==> config.mk <==
export PLATFORM = ihp-sg13g2
export DESIGN_NAME = alu_bist_flat
export DESIGN_NICKNAME = d
export VERILOG_FILES = /design/src/rtl/cpu_types_pkg.sv /design/src/rtl/alu_if.sv /design/src/rtl/lfsr32.sv /design/src/rtl/alu_bist.sv /design/src/flat_wrapper.sv
export SDC_FILE = /design/constraint.sdc
export NUM_CORES = 1
export LEC_CHECK = 0
export BUFFER_PORTS_ARGS = -buffer_cell sg13g2_buf_2
export CORE_UTILIZATION = 61
export CTS_BUF_LIST = sg13g2_buf_16
export DETAILED_ROUTE_END_ITERATION = 10
export PLACE_DENSITY = 0.94
export SYNTH_ARGS = -nofsm -noshare
export SYNTH_HDL_FRONTEND = slang
export SYNTH_SLANG_ARGS = --single-unit
==> constraint.sdc <==
create_clock -name clk -period 11.5 [get_ports clk]
set_input_delay 0.575 -clock clk [delete_from_list [all_inputs] [get_ports clk]]
set_output_delay 0.575 -clock clk [all_outputs]
set_load 0.05 [all_outputs]
==> src/rtl/cpu_types_pkg.sv <==
`default_nettype none
// ============================================================================
// Module   : cpu_types_pkg
// Brief    : Shared ALU opcode type, ALU BIST op order, polynomial and corners.
// Revision : 1.0 - initial release
// ============================================================================
package cpu_types_pkg;

   typedef enum logic [3:0] {
      ALU_SLL  = 4'd0,
      ALU_SRL  = 4'd1,
      ALU_ADD  = 4'd2,
      ALU_SUB  = 4'd3,
      ALU_AND  = 4'd4,
      ALU_OR   = 4'd5,
      ALU_XOR  = 4'd6,
      ALU_NOR  = 4'd7,
      ALU_SLT  = 4'd8,
      ALU_SLTU = 4'd9
   } aluop_t;

   localparam int C_NUM_OPS = 10;

   localparam aluop_t C_OP_TABLE [C_NUM_OPS] = '{
      ALU_SLL, ALU_SRL, ALU_ADD, ALU_SUB, ALU_AND,
      ALU_OR,  ALU_XOR, ALU_NOR, ALU_SLT, ALU_SLTU
   };

   // Shared by the operand LFSRs and the signature MISR
   localparam logic [31:0] C_POLY = 32'h8020_0003;

   localparam logic [31:0] C_CORNER_A [4] = '{32'h0000_0000, 32'hFFFF_FFFF,
                                              32'h7FFF_FFFF, 32'h8000_0000};
   localparam logic [31:0] C_CORNER_B [4] = '{32'h0000_0000, 32'h0000_0001,
                                              32'h0000_0001, 32'hFFFF_FFFF};

   function automatic logic [31:0] poly_step(input logic [31:0] v);
      return {v[30:0], 1'b0} ^ (v[31] ? C_POLY : 32'h0);
   endfunction

endpackage
`default_nettype wire

==> src/rtl/alu_if.sv <==
`default_nettype none
// ============================================================================
// Module   : alu_if
// Brief    : ALU operand/result bundle with tester and ALU views.
// Revision : 1.0 - initial release
// ============================================================================
interface alu_if;
   import cpu_types_pkg::*;

   logic [31:0] A;
   logic [31:0] B;
   aluop_t      aluop;
   logic [31:0] ALUout;
   logic        negative;
   logic        overflow;
   logic        zero;

   modport alu_tb (output A, B, aluop, input ALUout, negative, overflow, zero);
   modport alu    (input A, B, aluop, output ALUout, negative, overflow, zero);
endinterface
`default_nettype wire

==> src/rtl/lfsr32.sv <==
`default_nettype none
// ============================================================================
// Module   : lfsr32
// Brief    : 32-bit Galois LFSR with seed reload and single-step advance.
// Revision : 1.0 - initial release
// ============================================================================
module lfsr32
   import cpu_types_pkg::*;
#(
   parameter logic [31:0] SEED = 32'h1
) (
   input  logic        clk,
   input  logic        rst,
   input  logic        load,
   input  logic        advance,
   output logic [31:0] value
);

   always_ff @(posedge clk or posedge rst) begin
      if (rst)
         value <= SEED;
      else if (load)
         value <= SEED;
      else if (advance)
         value <= poly_step(value);
   end

endmodule
`default_nettype wire

==> src/rtl/alu_bist.sv <==
`default_nettype none
// ============================================================================
// Module   : alu_bist
// Brief    : ALU self-test: corner + LFSR operands for every op, MISR signature.
// Revision : 1.0 - initial release
// ============================================================================
module alu_bist
   import cpu_types_pkg::*;
#(
   parameter int          N_VECTORS = 64,
   parameter logic [31:0] SEED_A    = 32'h1,
   parameter logic [31:0] SEED_B    = 32'hACE1_2468
) (
   input  logic        clk,
   input  logic        rst,
   input  logic        start,
   input  logic [31:0] golden_sig,
   alu_if.alu_tb       aluif,
   output logic        busy,
   output logic        done,
   output logic        pass,
   output logic [31:0] signature
);

   localparam int             C_VW       = $clog2(N_VECTORS);
   localparam logic [C_VW-1:0] C_LAST_VEC = C_VW'(N_VECTORS - 1);
   localparam logic [3:0]     C_LAST_OP  = 4'(C_NUM_OPS - 1);

   typedef enum logic [1:0] {
      IDLE    = 2'd0,
      APPLY   = 2'd1,
      CAPTURE = 2'd2,
      DONE    = 2'd3
   } state_t;

   state_t          r_state;
   logic [3:0]      r_op;
   logic [C_VW-1:0] r_vec;
   logic [31:0]     r_a;
   logic [31:0]     r_b;
   aluop_t          r_aluop;
   logic [31:0]     r_golden;

   logic [31:0]     w_lfsr_a;
   logic [31:0]     w_lfsr_b;
   logic            w_accept;
   logic            w_last_vec;
   logic            w_last_op;
   logic            w_is_corner;
   logic            w_next_corner;
   logic [C_VW-1:0] w_next_vec;
   logic [3:0]      w_next_op;
   logic            w_lfsr_load;
   logic            w_lfsr_adv;
   logic [31:0]     w_data;

   assign w_accept      = start && (r_state == IDLE || r_state == DONE);
   assign w_last_vec    = (r_vec == C_LAST_VEC);
   assign w_last_op     = (r_op == C_LAST_OP);
   assign w_is_corner   = (32'(r_vec) < 32'd4);
   assign w_next_vec    = w_last_vec ? '0 : r_vec + 1'b1;
   assign w_next_op     = w_last_vec ? r_op + 4'd1 : r_op;
   assign w_next_corner = (32'(w_next_vec) < 32'd4);
   assign w_data        = aluif.ALUout ^ {29'b0, aluif.negative, aluif.overflow, aluif.zero};

   // Reload on every op change so each op sees the same random operand stream
   assign w_lfsr_load = w_accept || (r_state == CAPTURE && w_last_vec && !w_last_op);
   assign w_lfsr_adv  = (r_state == CAPTURE) && !w_is_corner;

   lfsr32 #(.SEED(SEED_A)) u_lfsr_a (
      .clk     (clk),
      .rst     (rst),
      .load    (w_lfsr_load),
      .advance (w_lfsr_adv),
      .value   (w_lfsr_a)
   );

   lfsr32 #(.SEED(SEED_B)) u_lfsr_b (
      .clk     (clk),
      .rst     (rst),
      .load    (w_lfsr_load),
      .advance (w_lfsr_adv),
      .value   (w_lfsr_b)
   );

   always_ff @(posedge clk or posedge rst) begin
      if (rst) begin
         r_state   <= IDLE;
         r_op      <= '0;
         r_vec     <= '0;
         r_a       <= '0;
         r_b       <= '0;
         r_aluop   <= ALU_SLL;
         r_golden  <= '0;
         busy      <= 1'b0;
         done      <= 1'b0;
         signature <= '0;
      end else begin
         case (r_state)
            IDLE, DONE: begin
               if (start) begin
                  r_state   <= APPLY;
                  r_op      <= '0;
                  r_vec     <= '0;
                  r_a       <= C_CORNER_A[0];
                  r_b       <= C_CORNER_B[0];
                  r_aluop   <= C_OP_TABLE[0];
                  r_golden  <= golden_sig;
                  busy      <= 1'b1;
                  done      <= 1'b0;
                  signature <= '0;
               end
            end
            APPLY: r_state <= CAPTURE;
            CAPTURE: begin
               signature <= poly_step(signature) ^ w_data;
               if (w_last_vec && w_last_op) begin
                  r_state <= DONE;
                  busy    <= 1'b0;
                  done    <= 1'b1;
               end else begin
                  r_state <= APPLY;
                  r_vec   <= w_next_vec;
                  r_op    <= w_next_op;
                  r_aluop <= C_OP_TABLE[w_next_op];
                  if (w_next_corner) begin
                     r_a <= C_CORNER_A[w_next_vec[1:0]];
                     r_b <= C_CORNER_B[w_next_vec[1:0]];
                  end else if (w_is_corner) begin
                     r_a <= w_lfsr_a;
                     r_b <= w_lfsr_b;
                  end else begin
                     // LFSRs step on this same edge; present the value they step to
                     r_a <= poly_step(w_lfsr_a);
                     r_b <= poly_step(w_lfsr_b);
                  end
               end
            end
            default: r_state <= IDLE;
         endcase
      end
   end

   assign aluif.A     = r_a;
   assign aluif.B     = r_b;
   assign aluif.aluop = r_aluop;
   assign pass        = done && (signature == r_golden);

endmodule
`default_nettype wire

==> src/flat_wrapper.sv <==
// flat-port wrapper written by rule: the top's interface ports become plain ports
module alu_bist_flat import cpu_types_pkg::*;
#(
   parameter int          N_VECTORS = 64,
   parameter logic [31:0] SEED_A    = 32'h1,
   parameter logic [31:0] SEED_B    = 32'hACE1_2468
)
  (clk, rst, start, golden_sig, busy, done, pass, signature, aluif_A, aluif_B, aluif_aluop, aluif_ALUout, aluif_negative, aluif_overflow, aluif_zero);
  alu_if aluif_i ();
  input  logic clk;
  input  logic rst;
  input  logic start;
  input  logic [31:0] golden_sig;
  output logic busy;
  output logic done;
  output logic pass;
  output logic [31:0] signature;
  output wire logic [$bits(aluif_i.A)-1:0] aluif_A;
  output wire logic [$bits(aluif_i.B)-1:0] aluif_B;
  output wire logic [$bits(aluif_i.aluop)-1:0] aluif_aluop;
  input wire logic [$bits(aluif_i.ALUout)-1:0] aluif_ALUout;
  input wire logic [$bits(aluif_i.negative)-1:0] aluif_negative;
  input wire logic [$bits(aluif_i.overflow)-1:0] aluif_overflow;
  input wire logic [$bits(aluif_i.zero)-1:0] aluif_zero;
  assign aluif_A = aluif_i.A;
  assign aluif_B = aluif_i.B;
  assign aluif_aluop = aluif_i.aluop;
  assign aluif_i.ALUout = aluif_ALUout;
  assign aluif_i.negative = aluif_negative;
  assign aluif_i.overflow = aluif_overflow;
  assign aluif_i.zero = aluif_zero;
  alu_bist #(.N_VECTORS(N_VECTORS), .SEED_A(SEED_A), .SEED_B(SEED_B)) u_core (.clk(clk), .rst(rst), .start(start), .golden_sig(golden_sig), .aluif(aluif_i), .busy(busy), .done(done), .pass(pass), .signature(signature));
endmodule
==> flow_metrics.tcl, run 1 <==
set metrics [dict create \
    ant_nets 0 \
    pre_cts_ws_ps 9370 \
    critical_path_peak_fanout 4 \
    rsz0062_at_grt "false" \
    finalSetupViolCount 0 \
    combinationalPowerShare_pct 30.6 \
    final_hold_viol_count 0 \
    die_area_mm2 0.0437 \
    vias_per_cell 6.64 \
    layout_setup_ws_ps 9390 \
    setup_tns_ps 0 \
    startpoint_type "register" \
    tightest_slew_ps 657 \
    slew_headroom_pct 73.8 \
    synthCells 1059 \
    critPathKind "register to output pin" \
    intPower_uw 2140 \
    fmax_mhz 474 \
    cellPowerDensity_mw_per_mm2 146 \
    holdPathStages 2 \
    std_cell_rows 45 \
    vias 8619 \
    drv_fanout 0 \
    min_period_ps 2110 \
    start_util_pct 62.6 \
    clkTransAtPathRegs_ps 20 \
    syn_avg_cell_area_um2 17.5 \
    r2r_cells 7 \
    grtUsageTotal_pct 11.6 \
    core-area_mm2 0.0296 \
    p_sw_uw 999 \
    grt_antenna_before_repair 0 \
    grt.overflow.total 0 \
    hp-class "register to register" \
    period_share_pct 18.3 \
    maxCapViolations 0 \
    htree_levels 2 \
    grt_pass1_wl_um 60600 \
    clkPwrFrac_pct 19.9 \
    area_growth_pct 16.4 \
    synth_seq_area_share_pct 55.1 \
    cts_made_buffers 31 \
    post_route_cells_drive_above_1_share_pct 15.9 \
    synth_nets 1129 \
    switching_share_pct 31.8 \
    drcViolationCount 0 \
    arrival_ps 1530 \
    rrSetupSlack_ps 9530 \
    min_from "u_core.aluif.A[18]$_DFFE_PP0P_" \
    yosysWarningCount 1 \
    drtIter0Drc 632 \
    fin_nets 1369 \
    cts_setup_buffers 0 \
    cts_root_buf "buf_16" \
    drv_slew 0 \
    gp_congestion 0.566 \
    syn_area_mm2 0.0185 \
    outcome "complete, no violations" \
    holdPathEnd "u_core.aluif.A[18]$_DFFE_PP0P_" \
    place.port_buffers 172 \
    power.leakage_uw 0.683 \
    grt_pass1_vias 8437 \
    skew_ps 8.27 \
    seq_power_share_pct 49.4 \
    wirelength_um 38900 \
    antennaDiodeCount 0 \
    endpoint_kind "output pin" \
    die_x_um 209 \
    cts_hold_buf 0 \
    ioPinCount 173 \
    firstDrtPassIters 5 \
    ir_worst_vdd_mv 1.61 \
    cts_resized 0 \
    cts_sinks 208 \
    clockBufferDepth 3 \
    wl_per_cell_um 30.0 \
    cts_tree "done" \
    grt_max_degree 9 \
    crit_required_ps 10930 \
    ys_ff_latch 208 \
    hpwl_um 28700 \
    yosysUniqueCellTypes 28 \
    reg2reg_to "u_core.aluif.B[21]$_DFFE_PP0P_" \
    clk_latency_ps 250 \
    well_tap_count 0 \
    r2r-start "u_core.r_vec[2]$_DFFE_PP0P_" \
    die_y_um 209 \
]
final cells by class:
type	count	area, µm²
clock buffer	33	1500
fill	1179	8020
sequential	208	10200
multi-input combinational	745	7300
timing repair buffer	294	2450
inverter	19	103
per-stage QoR:
| stage | hold slack (ps) | utilization, % | area [µm²] | instances | total power [µW] |
|---|---|---|---|---|---|
| 5_1_grt | 288 | 72.9 | 21500 | 1299 | 3270 |
| 3_5_place_dp | 276 | 67.8 | 20000 | 1266 | 2500 |
| 4_1_cts | 283 | 72.9 | 21500 | 1299 | 3140 |
| 3_3_place_gp | 272 | 67.8 | 20000 | 1266 | 2450 |
| 6_report | 281 | 72.9 | 21500 | 1299 | 3140 |
| 2_1_floorplan | 289 | - | 18500 | 1059 | 2230 |
layout by cell type, fill, tap and decap left out, drive strengths merged:
cell type / netlist / final
nor2: 88 / 88
and4: 2 / 2
nand3: 6 / 6
nand2: 216 / 216
or4: 1 / 1
o21ai: 140 / 140
inv: 19 / 19
or2: 1 / 1
mux2: 70 / 70
and2: 5 / 5
buf: 87 / 327
nor3: 2 / 2
xor2: 37 / 37
a221oi: 1 / 1
a22oi: 11 / 11
dfrbpq: 208 / 208
nand4: 5 / 5
a21oi: 101 / 101
a21o: 2 / 2
nor2b: 4 / 4
nor4: 8 / 8
xnor2: 32 / 32
and3: 1 / 1
nand2b: 12 / 12
logic make-up after synthesis:
logic type                count (synthesis)  synth area share (%)
and+or+nand+nor                         351                  14.5
AOI/OAI and AO/OA                       255                  12.7
DFF                                     208                  55.1
buffers and inverters                   106                  5.48
muxes                                    70                  6.86
xor gates and xnor gates                 69                  5.41
worst max-delay path by stage:
stage                                                start                             end  slack (ps)  depth (start not counted)
after global placement                                 rst  u_core.aluif.B[23]$_DFFE_PP0P_        9440                          8
after detailed placement                               rst  u_core.aluif.B[22]$_DFFE_PP0P_        9370                          8
after global routing      u_core.signature[31]$_DFFE_PP0P_                            pass        9310                          5
final                     u_core.signature[21]$_DFFE_PP0P_                            pass        9390                          5
after floorplan                                        rst   u_core.aluif.A[0]$_DFFE_PP0P_        7190                          1
after CTS                 u_core.signature[31]$_DFFE_PP0P_                            pass        9390                          5
worst max-delay path: stages, from the launching register on:
cell and delay (ps):
dfrbpq_1 240, xor2_1 130, nor4_1 260, nand4_1 180
nor4_1 260, buf_2 210
synth_stat cells:
library cell / instances / area (µm²)
nand2_1: 215 / 1560
buf_8: 4 / 94.3
a22oi_1: 11 / 119
nor4_1: 8 / 87.1
a221oi_1: 1 / 14.5
or4_1: 1 / 14.5
mux2_1: 70 / 1270
nor3_1: 2 / 18.1
nor2_1: 88 / 639
a21o_1: 2 / 25.4
and2_1: 5 / 45.4
nor2b_1: 4 / 36.3
nand3_1: 6 / 54.4
buf_4: 21 / 305
o21ai_1: 140 / 1270
nand2_2: 1 / 10.9
buf_1: 28 / 203
a21oi_1: 101 / 916
xor2_1: 37 / 537
buf_2: 34 / 308
and3_1: 1 / 12.7
and4_1: 2 / 29.0
dfrbpq_1: 208 / 10200
xnor2_1: 32 / 464
inv_1: 19 / 103
nand2b_1: 12 / 109
or2_1: 1 / 9.07
nand4_1: 5 / 54.4
power by group through the flow:
| stage | combinational [µW] | clock, µW | sequential [µW] |
|---|---|---|---|
| 2_1_floorplan | 473 | 0 | 1760 |
| 3_3_place_gp | 914 | 0 | 1540 |
| 3_5_place_dp | 945 | 0 | 1550 |
| 4_1_cts | 964 | 628 | 1550 |
| 5_1_grt | 1030 | 653 | 1580 |
| 6_report | 963 | 627 | 1550 |
metal layers:
metal   share of wire [%]  wire, µm  track usage [%]
Metal4                5.3      2060            0.421
Metal5              0.031        12                0
Metal3                 42     16300             17.0
Metal2                 53     20600             30.5
sequential cells by signal, indices dropped and copies added (netlist names):
| register | cells |
|---|---|
| u_core.aluif.A | 32 |
| u_core.aluif.B | 32 |
| u_core.aluif.aluop | 3 |
| u_core.busy | 1 |
| u_core.done | 1 |
| u_core.r_golden | 32 |
| u_core.r_op | 3 |
| u_core.r_state | 2 |
| u_core.r_vec | 6 |
| u_core.signature | 32 |
| u_core.u_lfsr_a.value | 32 |
| u_core.u_lfsr_b.value | 32 |
(Power assumes the default switching activity.)
==> inputs of run 2 (changes only) <==
--- a/config.mk
+++ b/config.mk
@@ -6,10 +6,10 @@
 export NUM_CORES = 1
 export LEC_CHECK = 0
 export BUFFER_PORTS_ARGS = -buffer_cell sg13g2_buf_2
-export CORE_UTILIZATION = 61
+export CORE_UTILIZATION = 51
 export CTS_BUF_LIST = sg13g2_buf_16
 export DETAILED_ROUTE_END_ITERATION = 10
-export PLACE_DENSITY = 0.94
+export PLACE_DENSITY = 0.85
 export SYNTH_ARGS = -nofsm -noshare
 export SYNTH_HDL_FRONTEND = slang
 export SYNTH_SLANG_ARGS = --single-unit
==> constraint.sdc (replaced) <==
create_clock -name clk -period 1.9 [get_ports clk]
set_input_delay 0.095 -clock clk [delete_from_list [all_inputs] [get_ports clk]]
set_output_delay 0.095 -clock clk [all_outputs]
set_load 0.05 [all_outputs]
==> run 2 against run 1 <==
  * Clock power rose to 6.0 times the previous value
  * Register-to-register slack worse by 9300 ps
  * Cell area up 0.99%
  * Power rose to 6.0 times the previous value
  * First-iteration DRC count down 29%
  * Largest cell class unchanged
  * Highest routed layer unchanged
  * Wire length down 4.3%
  * Critical path type is now register to register
  * Clock skew down 1.9 ps
==> flow_metrics.tcl, run 2 (synthesis gave the netlist of run 1 again) <==
set metrics [dict create \
    cts_sinks 208 \
    layout_commonest_cell "nand2_1" \
    die_y_um 225 \
    period_share_pct 89.6 \
    drtIter0Drc 449 \
    place_area_mm2 0.0203 \
    clockBufferDepth 3 \
    gp_congestion 0.532 \
    r2r_cells 7 \
    stdcell_area_mm2 0.0217 \
    clkTransAtPathRegs_ps 20 \
    grt_pass1_vias 8318 \
    die_area_mm2 0.0508 \
    start_util_pct 51.5 \
    setup_tns_ps 0 \
    critical_path_peak_fanout 8 \
    wl_per_cell_um 28.2 \
    ioPinCount 173 \
    holdPathStages 2 \
    cts_setup_buffers 0 \
    fillers 1784 \
    well_tap_count 0 \
    min_from "golden_sig[26]" \
    seq_area_mm2 0.0102 \
    vias 8162 \
    startpoint_type "register" \
    grt.overflow.total 0 \
    endpoint_kind "register" \
    htree_levels 2 \
    clk_latency_ps 250 \
    cts_tree "done" \
    hpwl_um 28500 \
    arrival_ps 1810 \
    layout_setup_ws_ps 197 \
    power.leakage_uw 1.05 \
    grt_antenna_before_repair 0 \
    std_cell_rows 50 \
    cts_resized 0 \
    maxCapViolations 0 \
    crit_required_ps 2010 \
    grt_pass1_wl_um 57600 \
    tightest_slew_ps 495 \
    reg2reg_to "u_core.aluif.B[11]$_DFFE_PP0P_" \
    holdPathEnd "u_core.r_golden[26]$_DFFE_PP0P_" \
    drcViolationCount 0 \
    rsz0062_at_grt "false" \
    grt_max_degree 9 \
    place.port_buffers 172 \
    cellPowerDensity_mw_per_mm2 868 \
    fmax_mhz 587 \
    area_growth_pct 17.5 \
    skew_ps 6.38 \
    r2r-start "u_core.r_vec[1]$_DFFE_PP0P_" \
    critPathKind "register to register" \
    antennaDiodeCount 0 \
    pre_cts_ws_ps 229 \
    core-area_mm2 0.0359 \
    fin_nets 1391 \
    finalSetupViolCount 0 \
    min_period_ps 1700 \
    final_hold_viol_count 0 \
    drv_slew 0 \
    die_x_um 225 \
    outcome "complete, no violations" \
    ant_nets 0 \
    post_route_cells_drive_above_1_share_pct 16.5 \
    cts_made_buffers 31 \
    rrSetupSlack_ps 200 \
    cts_hold_buf 0 \
    hold_ws_ps 43.8 \
    slew_headroom_pct 80.3 \
    drv_fanout 0 \
    multi_input_area_mm2 0.00730 \
    cts_root_buf "buf_16" \
    final_util_pct 60.5 \
    ir_worst_vdd_mv 19.2 \
    hp-class "input pin to register" \
    firstDrtPassIters 5 \
    grtUsageTotal_pct 9.49 \
    vias_per_cell 6.18 \
    final_cell_mix "nand2_1, dfrbpq_1, buf_2, o21ai_1, buf_1" \
    worstSetupStartpoint "u_core.r_vec[1]$_DFFE_PP0P_" \
    wirelength_um 37200 \
]
-- run 2: cell types whose count changed in the layout (fill, tap and decap cells not counted), sizes merged --
cell / change
buf: +22
-- run 2: layout make-up --
class	instances	area share, %
clock buffer	33	6.88
inverter	19	0.501
multi-input combinational	745	33.6
sequential	208	46.9
timing repair buffer	316	12.2
-- run 2: worst max-delay path, cell delays in order (launching register included) --
cell	delay, ps
dfrbpq_1	260
and4_1	290
nand2_2	100
o21ai_1	350
buf_1	230
buf_1	190
nand2_1	100
o21ai_1	50
-- run 2: stage by stage --
| step | total power [µW] | cells |
|---|---|---|
| after floorplan | 13400 | 1059 |
| after global placement | 14900 | 1288 |
| after detailed placement | 15100 | 1288 |
| after CTS | 18900 | 1321 |
| after global routing | 19700 | 1321 |
| final | 18900 | 1321 |
-- run 2: per-layer routing --
metal   wire length, µm  share of wire (%)  track usage (%)
Metal2            19200                 51             23.3
Metal3            16600                 45             15.1
Metal4             1420                3.8            0.448
Metal5               36              0.097                0
-- run 2: worst max path at each step --
| stage | to | cells past startpoint |
|---|---|---|
| 4_1_cts | u_core.aluif.B[17]$_DFFE_PP0P_ | 7 |
| 3_5_place_dp | u_core.aluif.B[17]$_DFFE_PP0P_ | 7 |
| 2_1_floorplan | pass | 5 |
| 5_1_grt | u_core.aluif.B[11]$_DFFE_PP0P_ | 7 |
| 3_3_place_gp | u_core.aluif.B[18]$_DFFE_PP0P_ | 7 |
| 6_report | u_core.aluif.B[11]$_DFFE_PP0P_ | 7 |
-- run 2: power by group --
group / internal, µW / switching [µW]
sequential: 8330 / 1070
combinational: 2140 / 3560
clock: 2520 / 1240
total: 13000 / 5870
==> inputs of run 3 (changes only) <==
--- a/config.mk
+++ b/config.mk
@@ -6,10 +6,12 @@
 export NUM_CORES = 1
 export LEC_CHECK = 0
 export BUFFER_PORTS_ARGS = -buffer_cell sg13g2_buf_2
+export CORE_MARGIN = 22
 export CORE_UTILIZATION = 51
 export CTS_BUF_LIST = sg13g2_buf_16
 export DETAILED_ROUTE_END_ITERATION = 10
 export PLACE_DENSITY = 0.85
+export SLEW_MARGIN = 5
 export SYNTH_ARGS = -nofsm -noshare
 export SYNTH_HDL_FRONTEND = slang
 export SYNTH_SLANG_ARGS = --single-unit
==> run 3 against run 2 <==
  * Setup slack worse by 57 ps
  * Cell area down 0.18%
  * Sequential power about the same
==> flow_metrics.tcl, run 3 (synthesis gave the netlist of run 1 again) <==
set metrics [dict create \
    outcome "complete, no violations" \
    gp_congestion 0.589 \
    cts_tree "done" \
    firstDrtPassIters 4 \
    hpwl_um 29400 \
    switching_share_pct 31.4 \
    crit_required_ps 2010 \
    crit_chain "and4_2, nand2_2, o21ai_1, buf_1, buf_1, buf_1, o21ai_1" \
    layout_commonest_cell "nand2_1" \
    seq_area_mm2 0.0102 \
    final_hold_viol_count 0 \
    cp_num_buf_inv 3 \
    finalSetupViolCount 0 \
    crit_path_frequent_cell "buf_1" \
    fmax_mhz 568 \
    place.port_buffers 172 \
    well_tap_count 0 \
    die_x_um 234 \
    htree_levels 2 \
    antennaDiodeCount 0 \
    cts_root_buf "buf_16" \
    cts_setup_buffers 0 \
    grtUsageTotal_pct 9.03 \
    combinationalPowerShare_pct 30.5 \
    cellPowerDensity_mw_per_mm2 873 \
    fillers 1732 \
    ioPinCount 173 \
    critPathKind "register to register" \
    power.leakage_uw 1.06 \
    slowest_delay_ps 280 \
    std_cell_rows 50 \
    clk_latency_ps 250 \
    p_sw_uw 5960 \
    clockBufferDepth 3 \
    fin_nets 1386 \
    ant_nets 0 \
    grt_max_degree 9 \
    final_cell_mix "nand2_1, dfrbpq_1, buf_2, o21ai_1, buf_1" \
    arrival_ps 1870 \
    grt_pass1_wl_um 59100 \
    wl_per_cell_um 29.2 \
    period_share_pct 92.6 \
    die_area_mm2 0.0550 \
    die_y_um 234 \
    startpoint_type "register" \
    start_util_pct 51.5 \
    vias 8255 \
    rsz0062_at_grt "false" \
    clkTransAtPathRegs_ps 20 \
    seq_power_share_pct 49.5 \
    area_growth_pct 17.3 \
    drtIter0Drc 434 \
    grt.overflow.total 0 \
    vias_per_cell 6.27 \
    wirelength_um 38400 \
    cp_slowest_cell "and4_2" \
    post_route_cells_drive_above_1_share_pct 16.6 \
    stdcell_area_mm2 0.0217 \
    slew_headroom_pct 86.7 \
    multi_input_area_mm2 0.00730 \
    grt_antenna_before_repair 0 \
    ir_worst_vdd_mv 13.4 \
    maxCapViolations 0 \
    intPower_uw 13000 \
    min_period_ps 1760 \
    setup_tns_ps 0 \
    cts_made_buffers 31 \
    core-area_mm2 0.0359 \
    hp-class "input pin to register" \
    drv_slew 0 \
    drv_fanout 0 \
    drcViolationCount 0 \
    tightest_slew_ps 334 \
    critical_path_peak_fanout 8 \
    endpoint_kind "register" \
    place_area_mm2 0.0202 \
    grt_pass1_vias 8358 \
    clkPwrFrac_pct 20.0 \
    skew_ps 6.97 \
    cpLargestDelayFamily "buffers and inverters" \
    cts_sinks 208 \
]
[run 3: repair_timing]
action,in CTS,in global routing
hold buffers,0,0
gates resized for setup,0,1
endpoints found under the hold margin,0,0
setup endpoints to repair,0,2
[run 3: power groups by stage]
stage | Sequential (µW) | Combinational (µW) | Clock [µW]
after floorplan | 10600 | 2860 | 0
after global placement | 9340 | 5590 | 0
after detailed placement | 9400 | 5720 | 0
after CTS | 9380 | 5800 | 3800
after global routing | 9550 | 6250 | 3940
final | 9390 | 5780 | 3790
[run 3: cell type report]
cell class	instances	share of cell area [%]
Multi-Input combinational cell	745	33.6
Clock buffer	33	6.90
Sequential cell	208	46.9
Timing Repair Buffer	311	12.0
Inverter	19	0.501
[run 3: metal layers]
layer | vias to the layer above | GRT usage (%) | routed length, µm
Metal1 | 4227 | - | -
Metal3 | 222 | 14.6 | 17500
Metal2 | 3806 | 22.4 | 19700
Metal4 | 0 | 0 | 1190
Metal5 | - | 0 | 0
[run 3: worst register-to-register path, stage by stage (launching register included)]
cell and delay [ps]:
dfrbpq_1 250, and4_2 280, nand2_2 90, o21ai_1 220, buf_1 220, buf_1 210, buf_1 230, o21ai_1 130
[run 3: worst paths after layout]
path	startpoint	endpoint	slack, ps	cells past startpoint
min in group asynchronous	rst	u_core.u_lfsr_a.value[13]$_DFFE_PP0P_	100	2
min reg2reg	u_core.aluif.A[29]$_DFFE_PP0P_	u_core.aluif.A[29]$_DFFE_PP0P_	280	2
max	u_core.r_vec[1]$_DFFE_PP0P_	u_core.aluif.B[22]$_DFFE_PP0P_	140	7
max reg2reg	u_core.r_vec[1]$_DFFE_PP0P_	u_core.aluif.B[22]$_DFFE_PP0P_	140	7
max in group asynchronous	rst	u_core.signature[16]$_DFFE_PP0P_	1100	5
min	golden_sig[13]	u_core.r_golden[13]$_DFFE_PP0P_	40	2
[run 3: per-stage QoR]
stage               hold slack [ps]  util [%]  worst slack [ps]  power [µW]  std cells
floorplan                       226         -               234       13400       1059
global placement                273      56.3               325       14900       1283
detailed placement              278      56.3               161       15100       1283
CTS                            13.2      60.4               138       19000       1316
global route                   6.83      60.4              21.3       19700       1316
finish                         39.0      60.4               140       19000       1316
